==> config.mk <==
export PLATFORM = ihp-sg13g2
export DESIGN_NAME = instr_fetch_unit
export DESIGN_NICKNAME = d
export VERILOG_FILES = /design/src/rtl/instr_fetch_unit_pkg.sv /design/src/rtl/instr_fetch_unit_pc_next_sel.sv /design/src/rtl/instr_fetch_unit.sv
export SDC_FILE = /design/constraint.sdc
export NUM_CORES = 1
export LEC_CHECK = 0
export ABC_AREA = 1
export BUFFER_PORTS_ARGS = -buffer_cell sg13g2_buf_2
export CAP_MARGIN = 10
export CORE_MARGIN = 25
export CORE_UTILIZATION = 40
export CTS_BUF_LIST = sg13g2_buf_8 sg13g2_buf_16
export DETAILED_ROUTE_END_ITERATION = 6
export MAX_ROUTING_LAYER = Metal4
export SLEW_MARGIN = 20
export SYNTH_ARGS = -nofsm -noshare
export SYNTH_HDL_FRONTEND = slang
export SYNTH_HIERARCHICAL = 1
export SYNTH_SLANG_ARGS = --single-unit
==> constraint.sdc <==
create_clock -name clk -period 3.9 [get_ports clk]
set_input_delay 0.975 -clock clk [delete_from_list [all_inputs] [get_ports clk]]
set_output_delay 0.975 -clock clk [all_outputs]
set_load 0.03 [all_outputs]
==> src/rtl/instr_fetch_unit_pkg.sv <==
// Shared constants and types for the instruction fetch stage.
// Holds the bubble encoding, default reset PC and memory size, and the next-PC select codes.
package instr_fetch_unit_pkg;

  localparam int unsigned INSTR_W           = 32;
  localparam logic [31:0] NOP_INSTR_DEFAULT = 32'h0000_0013;
  localparam logic [31:0] RESET_PC_DEFAULT  = 32'h0000_0000;
  localparam int unsigned MEM_BYTES_DEFAULT = 1024;

  // Which source the PC takes next; also tells the IF/ID register what to do.
  typedef enum logic [1:0] {
    PC_SEL_FETCH    = 2'd0,
    PC_SEL_STALL    = 2'd1,
    PC_SEL_HALT     = 2'd2,
    PC_SEL_REDIRECT = 2'd3
  } pc_sel_e;

  function automatic logic [31:0] word_align(input logic [31:0] addr);
    return {addr[31:2], 2'b00};
  endfunction

endpackage

==> src/rtl/instr_fetch_unit_pc_next_sel.sv <==
// Next-PC selection for the fetch stage: redirect > stall > halted > sequential +4.
// Also flags out-of-range PCs and redirect targets that are not word aligned.
module pc_next_sel
  import instr_fetch_unit_pkg::*;
#(
  parameter int unsigned MEM_BYTES = MEM_BYTES_DEFAULT
) (
  input  logic [31:0] pc,
  input  logic        stall,
  input  logic        redirect_valid,
  input  logic [31:0] redirect_target,
  output logic [31:0] pc_next,
  output pc_sel_e     sel,
  output logic        halted,
  output logic        target_misaligned
);

  localparam logic [31:0] LAST_PC = 32'(MEM_BYTES - 4);

  always_comb begin
    sel               = PC_SEL_FETCH;
    pc_next           = pc + 32'd4;
    halted            = (pc > LAST_PC);
    target_misaligned = redirect_valid && (redirect_target[1:0] != 2'b00);

    if (redirect_valid) begin
      sel     = PC_SEL_REDIRECT;
      pc_next = word_align(redirect_target);
    end else if (stall) begin
      sel     = PC_SEL_STALL;
      pc_next = pc;
    end else if (halted) begin
      sel     = PC_SEL_HALT;
      pc_next = pc;
    end
  end

endmodule

==> src/rtl/instr_fetch_unit.sv <==
// Fetch stage: owns the PC, addresses instruction memory and fills the IF/ID register.
// Redirects flush IF/ID, out-of-range PCs insert bubbles, and a counter tracks valid fetches.
module instr_fetch_unit
  import instr_fetch_unit_pkg::*;
#(
  parameter logic [31:0] RESET_PC  = RESET_PC_DEFAULT,
  parameter int unsigned MEM_BYTES = MEM_BYTES_DEFAULT,
  parameter logic [31:0] NOP_INSTR = NOP_INSTR_DEFAULT
) (
  input  logic               clk,
  input  logic               reset,
  output logic [31:0]        imem_addr,
  input  logic [INSTR_W-1:0] imem_instr,
  input  logic               stall,
  input  logic               redirect_valid,
  input  logic [31:0]        redirect_target,
  output logic               if_id_valid,
  output logic [31:0]        if_id_pc,
  output logic [31:0]        if_id_pc_plus4,
  output logic [INSTR_W-1:0] if_id_instr,
  output logic               halted,
  output logic               misaligned,
  output logic [31:0]        fetch_count
);

  logic [31:0] pc;
  logic [31:0] pc_next;
  pc_sel_e     sel;
  logic        target_misaligned;

  assign imem_addr = pc;

  pc_next_sel #(
    .MEM_BYTES (MEM_BYTES)
  ) u_pc_next_sel (
    .pc                (pc),
    .stall             (stall),
    .redirect_valid    (redirect_valid),
    .redirect_target   (redirect_target),
    .pc_next           (pc_next),
    .sel               (sel),
    .halted            (halted),
    .target_misaligned (target_misaligned)
  );

  // Stall leaves IF/ID untouched; redirect and halt both leave a bubble behind.
  always_ff @(posedge clk) begin
    if (reset) begin
      pc             <= RESET_PC;
      if_id_valid    <= 1'b0;
      if_id_pc       <= 32'd0;
      if_id_pc_plus4 <= 32'd0;
      if_id_instr    <= NOP_INSTR;
      misaligned     <= 1'b0;
      fetch_count    <= 32'd0;
    end else begin
      pc <= pc_next;
      if (target_misaligned) begin
        misaligned <= 1'b1;
      end
      case (sel)
        PC_SEL_REDIRECT, PC_SEL_HALT: begin
          if_id_valid <= 1'b0;
          if_id_instr <= NOP_INSTR;
        end
        PC_SEL_FETCH: begin
          if_id_valid    <= 1'b1;
          if_id_pc       <= pc;
          if_id_pc_plus4 <= pc + 32'd4;
          if_id_instr    <= imem_instr;
          fetch_count    <= fetch_count + 32'd1;
        end
        default: begin
        end
      endcase
    end
  end

endmodule
==> Yosys cells after proc, flatten, opt, wreduce, memory -nomap -nowiden <==
Index checks and enable logic that the tools add are counted.
W data, S select, Z words.
{ "classes": {"reduce_logical": 8, "n_div": 0, "multipliers": 0, "magnitude_cmp": 1, "muxes": 8, "shift": 0, "n_eq_ne": 4, "add_sub_neg": 2, "bitwise": 2} }
{ "op_table": {"columns": ["cell", "n"], "rows": [
  ["$mux W32", 3],
  ["$pmux W32 S2", 1],
  ["$add A32 B1 Y32 const B", 1],
  ["$add A32 B3 Y32 const B", 1],
  ["$gt A32 B10 Y1 const B", 1],
  ["$mux W2", 3],
  ["$eq A2 B2 Y1 const B", 2],
  ["$reduce_and A2 Y1", 2],
  ["$reduce_bool A2 Y1", 2],
  ["$reduce_or A2 Y1", 2],
  ["$logic_not A2 Y1", 1],
  ["$ne A2 B1 Y1 const B", 1],
  ["$ne A2 B2 Y1 const B", 1],
  ["$not A1 Y1", 2],
  ["$pmux W1 S2", 1],
  ["$logic_and A1 B1 Y1", 1]
]} }
{ "totals": {"n_memories": 0, "input_bits": 68, "output_inout_bits": 163, "romBits": 0, "regBits": 162, "mem_bits_rw": 0, "latch_bits": 0} }

==> Longest topological paths before layout <==
{ "depth": {"ltp_word": 7, "depth_mapped": 22, "depth_no_buf": 20} }

==> Hierarchy <==
Netlist, hierarchy kept.
{ "by_module_without_submodules": {"columns": ["mod", "area_per_inst_um2", "cells_per_inst", "instances", "seq_area_each_um2"], "rows": [
  ["instr_fetch_unit", 12331.4, 672, 1, 7838.2],
  ["pc_next_sel", 1217.5, 119, 1, 0.0]
]} }

==> Worst setup path after synthesis <==
No wires, ideal clock.
{ "synth_timing": {"path_type": "input to register", "start": "in redirect_valid", "end": "reg fetch_count[29]", "required_ps": 3770, "slack_ps": 537, "cell_stages": 20, "setup_time_ps": 130, "arrival_ps": 3233, "cell_sequence": "buf_1 inv_2 buf_4 o21ai_1 buf_4 nor2_1 buf_4 nand4_1 nor3_2 nand4_1 nor3_2 nand4_1 nor3_2 nand3_1 nor3_2 nand3_1 nor2_1 and2_1 nor2_1 nor3_1"} }
{ "synth_between": {"elab_chain_cells": 2} }
{ "synth_rtl": {"columns": ["item", "line_no", "source"], "rows": [
  ["start: declaration", "instr_fetch_unit.sv:15", "input logic redirect_valid,"],
  ["$mux W2", "instr_fetch_unit_pc_next_sel.sv:26", "if (redirect_valid) begin"],
  ["named net sel[1]", "instr_fetch_unit.sv:28", "pc_sel_e sel;"],
  ["$logic_not A2 Y1", "instr_fetch_unit.sv:61", "case (sel)"],
  ["end signal: assignment", "instr_fetch_unit.sv:71", "fetch_count <= fetch_count + 32'd1;"],
  ["end: declaration", "instr_fetch_unit.sv:23", "output logic [31:0] fetch_count"]
]} }
The timed path passes the listed nets, and every way through them passes these cells.
A chain may end at the register's enable or synchronous reset.

==> Worst setup path in the final report <==
{ "layout_timing": {"start": "reg pc[26] (netlist: imem_addr[26])", "end": "reg fetch_count[31]"} }
{ "layout_between": {"elab_chain_cells": 5} }
{ "layout_rtl": {"columns": ["item", "line_no", "source"], "rows": [
  ["start: declaration", "instr_fetch_unit.sv:26", "logic [31:0] pc;"],
  ["start signal: assignment", "instr_fetch_unit.sv:57", "pc <= pc_next;"],
  ["$gt A32 B10 Y1", "instr_fetch_unit_pc_next_sel.sv:23", "halted = (pc > LAST_PC);"],
  ["$mux W2", "instr_fetch_unit_pc_next_sel.sv:32", "end else if (halted) begin"],
  ["$mux W2", "instr_fetch_unit_pc_next_sel.sv:29", "end else if (stall) begin"],
  ["$mux W2", "instr_fetch_unit_pc_next_sel.sv:26", null],
  ["named net sel[1]", "instr_fetch_unit.sv:28", null],
  ["$logic_not A2 Y1", "instr_fetch_unit.sv:61", null]
]} }
The timed path passes the listed nets, and every way through them passes these cells.

==> impl_metrics.json <==
{
  "grt_pass1_wl_um": 48300,
  "seq_power_share": 0.536,
  "r2r_end": "fetch_count[31]$_SDFFE_PP0P_",
  "drt_iter0_drc": 280,
  "area_growth_pct": 35.2,
  "violations": "fanout limit",
  "end_kind": "flop",
  "grt_pass1_vias": 6889,
  "ys_seq_area_frac": 0.579,
  "netSwitchingFraction": 0.167,
  "finalSetupViolCount": 0,
  "max_stage_delay_ps": 230,
  "die_w_um": 234,
  "port_buffers": 230,
  "ys_types": 27,
  "cts-buffers-inserted": 49,
  "hold_buffers": 0,
  "cp_data_arrival_time_ps": 3590,
  "internal-power_uw": 3580,
  "min_period_ps": 3340,
  "clk_pin_slew_worst_paths_ps": 30,
  "grt_max_degree": 17,
  "vdd_drop_max_mv": 7.23,
  "p_clk_frac": 0.408,
  "ff2ff_setup_slack_ps": 560,
  "antenna_found_initial": 0,
  "tightestPinTransition_ps": 389,
  "cts_max_level": 5,
  "synth.avg_cell_area_um2": 17.1,
  "cts_root_buf": "buf_8",
  "cts_max_path_buffers": 3,
  "num_antenna_cells": 0,
  "p_switching_uw": 716,
  "drive_gt1_frac": 0.267,
  "fin_hold_ws_ps": 305,
  "worstSetupPathType": "flop to flop",
  "path_depth": 20,
  "globalRouteTotalUtil": 0.108,
  "die-area_um2": 54800,
  "drv_cap": 0,
  "slew_headroom": 0.845,
  "path_buf_inv": 0,
  "crit_path_max_fanout": 6,
  "fin_util": 0.551,
  "tritoncts": "built",
  "tns_ps": 0,
  "die_y_um": 234,
  "grt.overflow.total": 0,
  "leakage_uw": 1.03,
  "crit_end": "fetch_count[31]$_SDFFE_PP0P_",
  "ys_ff_latch": 160,
  "worstPathCellList": "nor2_2 > nand2_2 > nor2_2 > nand3_1 > nor2_1 > o21ai_1 > nor2_2 > nand4_1 > nor3_2 > nand4_1 > nor3_2 > nand4_1 > nor3_2 > nand3_1 > nor3_2 > nand3_1 > nor3_2 > nand2_1 > nand2b_1 > nor2b_1",
  "ys_warn_count": 4,
  "drc": 0,
  "drtAntennaViolNets": 0,
  "detail_route.wl_per_cell_um": 26.1,
  "slew_viol_final": 0,
  "drv_fanout": 1,
  "wl_um": 32400,
  "drt_first_pass_iters": 4,
  "hold_viol": 0,
  "vias": 6384,
  "initial_core_util": 0.407,
  "status": "complete, but fails checks",
  "cts.sinks": 160,
  "cellPowerDensity_nw_per_um2": 235,
  "synthesis.area_um2": 13500,
  "finalCritPeriodShare": 0.858,
  "core_um2": 33300,
  "clkLatencyLatePin_ps": 370,
  "via_per_inst": 5.13,
  "cp_common_cell": "nor3_2",
  "rr_worst_depth": 20,
  "hold_class": "flop to flop",
  "cp-start-kind": "flop",
  "crit_slowest_cell": "dfrbpq_1",
  "rows": 48,
  "p_comb_frac": 0.057,
  "synthCells": 791,
  "fin_skew_ps": 5.82,
  "layout.nets": 1315,
  "dp_hpwl_um": 26400,
  "worstPathRequired_ps": 4150,
  "taps": 0,
  "critPathLaunch": "imem_addr[26]$_SDFF_PP0_",
  "io_pins": 231,
  "fmax_ghz": 0.299,
  "rsz0062_at_grt": "no",
  "path_delay_family": "simple AND/OR/NAND/NOR gates",
  "globalplace.congestion": 0.689,
  "reg2reg_from": "imem_addr[26]$_SDFF_PP0_"
}
-- Yosys cell counts --
cell,count,share of area
dfrbpq_1,160,0.58
nor2_1,98,0.052
inv_1,70,0.028
o21ai_1,66,0.044
a21oi_1,62,0.042
nand2_1,53,0.028
nor2b_1,43,0.029
buf_1,38,0.020
nor3_1,38,0.025
a22oi_1,29,0.023
xnor2_1,22,0.024
nor2_2,20,0.016
mux2_1,18,0.024
nand3_1,18,0.012
nand2_2,13,0.010
nor3_2,8,0.0096
nand2b_1,7,0.0047
nand4_1,7,0.0056
nor2b_2,5,0.0047
buf_4,4,0.0043
buf_8,4,0.0070
and2_1,2,0.0013
inv_2,2,0.0011
inv_4,1,0.00080
mux2_2,1,0.0015
nor4_2,1,0.0016
tiehi,1,0.00054
-- power by group through the flow --
stage / logic [µW] / clock network (µW) / registers [µW]
2_1_floorplan: 116 / 0 / 2350
3_3_place_gp: 243 / 0 / 2320
3_5_place_dp: 243 / 0 / 2320
4_1_cts: 244 / 1780 / 2300
5_1_grt: 269 / 1860 / 2310
6_report: 244 / 1750 / 2300
-- logic make-up after synthesis --
family                    Yosys count  share of synthesized area
muxes                              19                     0.0256
and+or+nand+nor                   313                      0.201
buffers and inverters             119                     0.0616
AOI/OAI and AO/OA                 157                      0.109
other                               1                   0.000536
DFF                               160                      0.579
xor gates and xnor gates           22                     0.0236
-- tightest hold or removal path, stage by stage, from the launching register on --
cell and delay (ps):
dfrbpq_1 180, nor2_1 60, nor2_1 30
-- layout make-up --
class                   instances  area, µm²
fillers                      1944      14900
flip-flops and latches        160       7840
multi-input cells             511       4870
repair buffers                292       2540
clock buffers                  49       1500
tie cells                     160       1160
inverters                      73        406
-- state kept, by name, summed over array words and instances (netlist names) --
signal	count
fetch_count	32
if_id_instr	32
if_id_pc	32
imem_addr	32
if_id_pc_plus4	30
if_id_valid	1
misaligned	1
-- per-stage QoR --
step           power [µW]  cells  worst slack (ps)  instance area (µm²)
4_1_cts              4330   1245               372                18300
2_1_floorplan        2470    950               537                14700
6_report             4300   1245               555                18300
3_3_place_gp         2560   1196               247                16800
3_5_place_dp         2560   1196              70.4                16800
5_1_grt              4430   1245              51.3                18300
-- how the worst min path moves through the flow --
stage,startpoint,slack [ps],end,cells after the start
6_report,misaligned$_SDFFE_PP0P_,310,misaligned$_SDFFE_PP0P_,2
5_1_grt,if_id_instr[25]$_SDFFE_PP0P_,320,if_id_instr[25]$_SDFFE_PP0P_,2
4_1_cts,if_id_pc_plus4[2]$_SDFFE_PP0P_,310,if_id_pc_plus4[2]$_SDFFE_PP0P_,2
3_5_place_dp,if_id_pc_plus4[2]$_SDFFE_PP0P_,300,if_id_pc_plus4[2]$_SDFFE_PP0P_,2
3_3_place_gp,if_id_pc_plus4[2]$_SDFFE_PP0P_,290,if_id_pc_plus4[2]$_SDFFE_PP0P_,2
2_1_floorplan,misaligned$_SDFFE_PP0P_,370,misaligned$_SDFFE_PP0P_,2
-- timing repair --
item / 4_1_cts / 5_1_grt
setup buffers: 0 / 0
gates resized for setup: 0 / 1
endpoints found under the setup margin: 0 / 2
-- layout by cell type (no fill, tap or decap) --
cell type / instances
buf_2: 231
a22oi_1: 29
nor2b_1: 43
xnor2_1: 22
inv_2: 2
nor4_2: 1
nand2_1: 53
inv_4: 1
and2_1: 2
nand3_1: 18
nand4_1: 7
buf_1: 61
mux2_2: 1
nor3_1: 38
nand2_2: 13
nor2_1: 97
nor2b_2: 5
a21oi_1: 62
mux2_1: 18
nor2_2: 21
dfrbpq_1: 160
tiehi: 160
o21ai_1: 66
nor3_2: 8
inv_1: 70
nand2b_1: 7
buf_8: 33
buf_16: 16
-- routing by layer --
layer	global-route usage	vias to the layer above	wire length, µm
Metal1	-	3486	-
Metal2	0.193	2846	17500
Metal5	-	-	0
Metal4	0	0	406
Metal3	0.126	52	14600
Note: power is estimated with default switching activity, not from simulation.
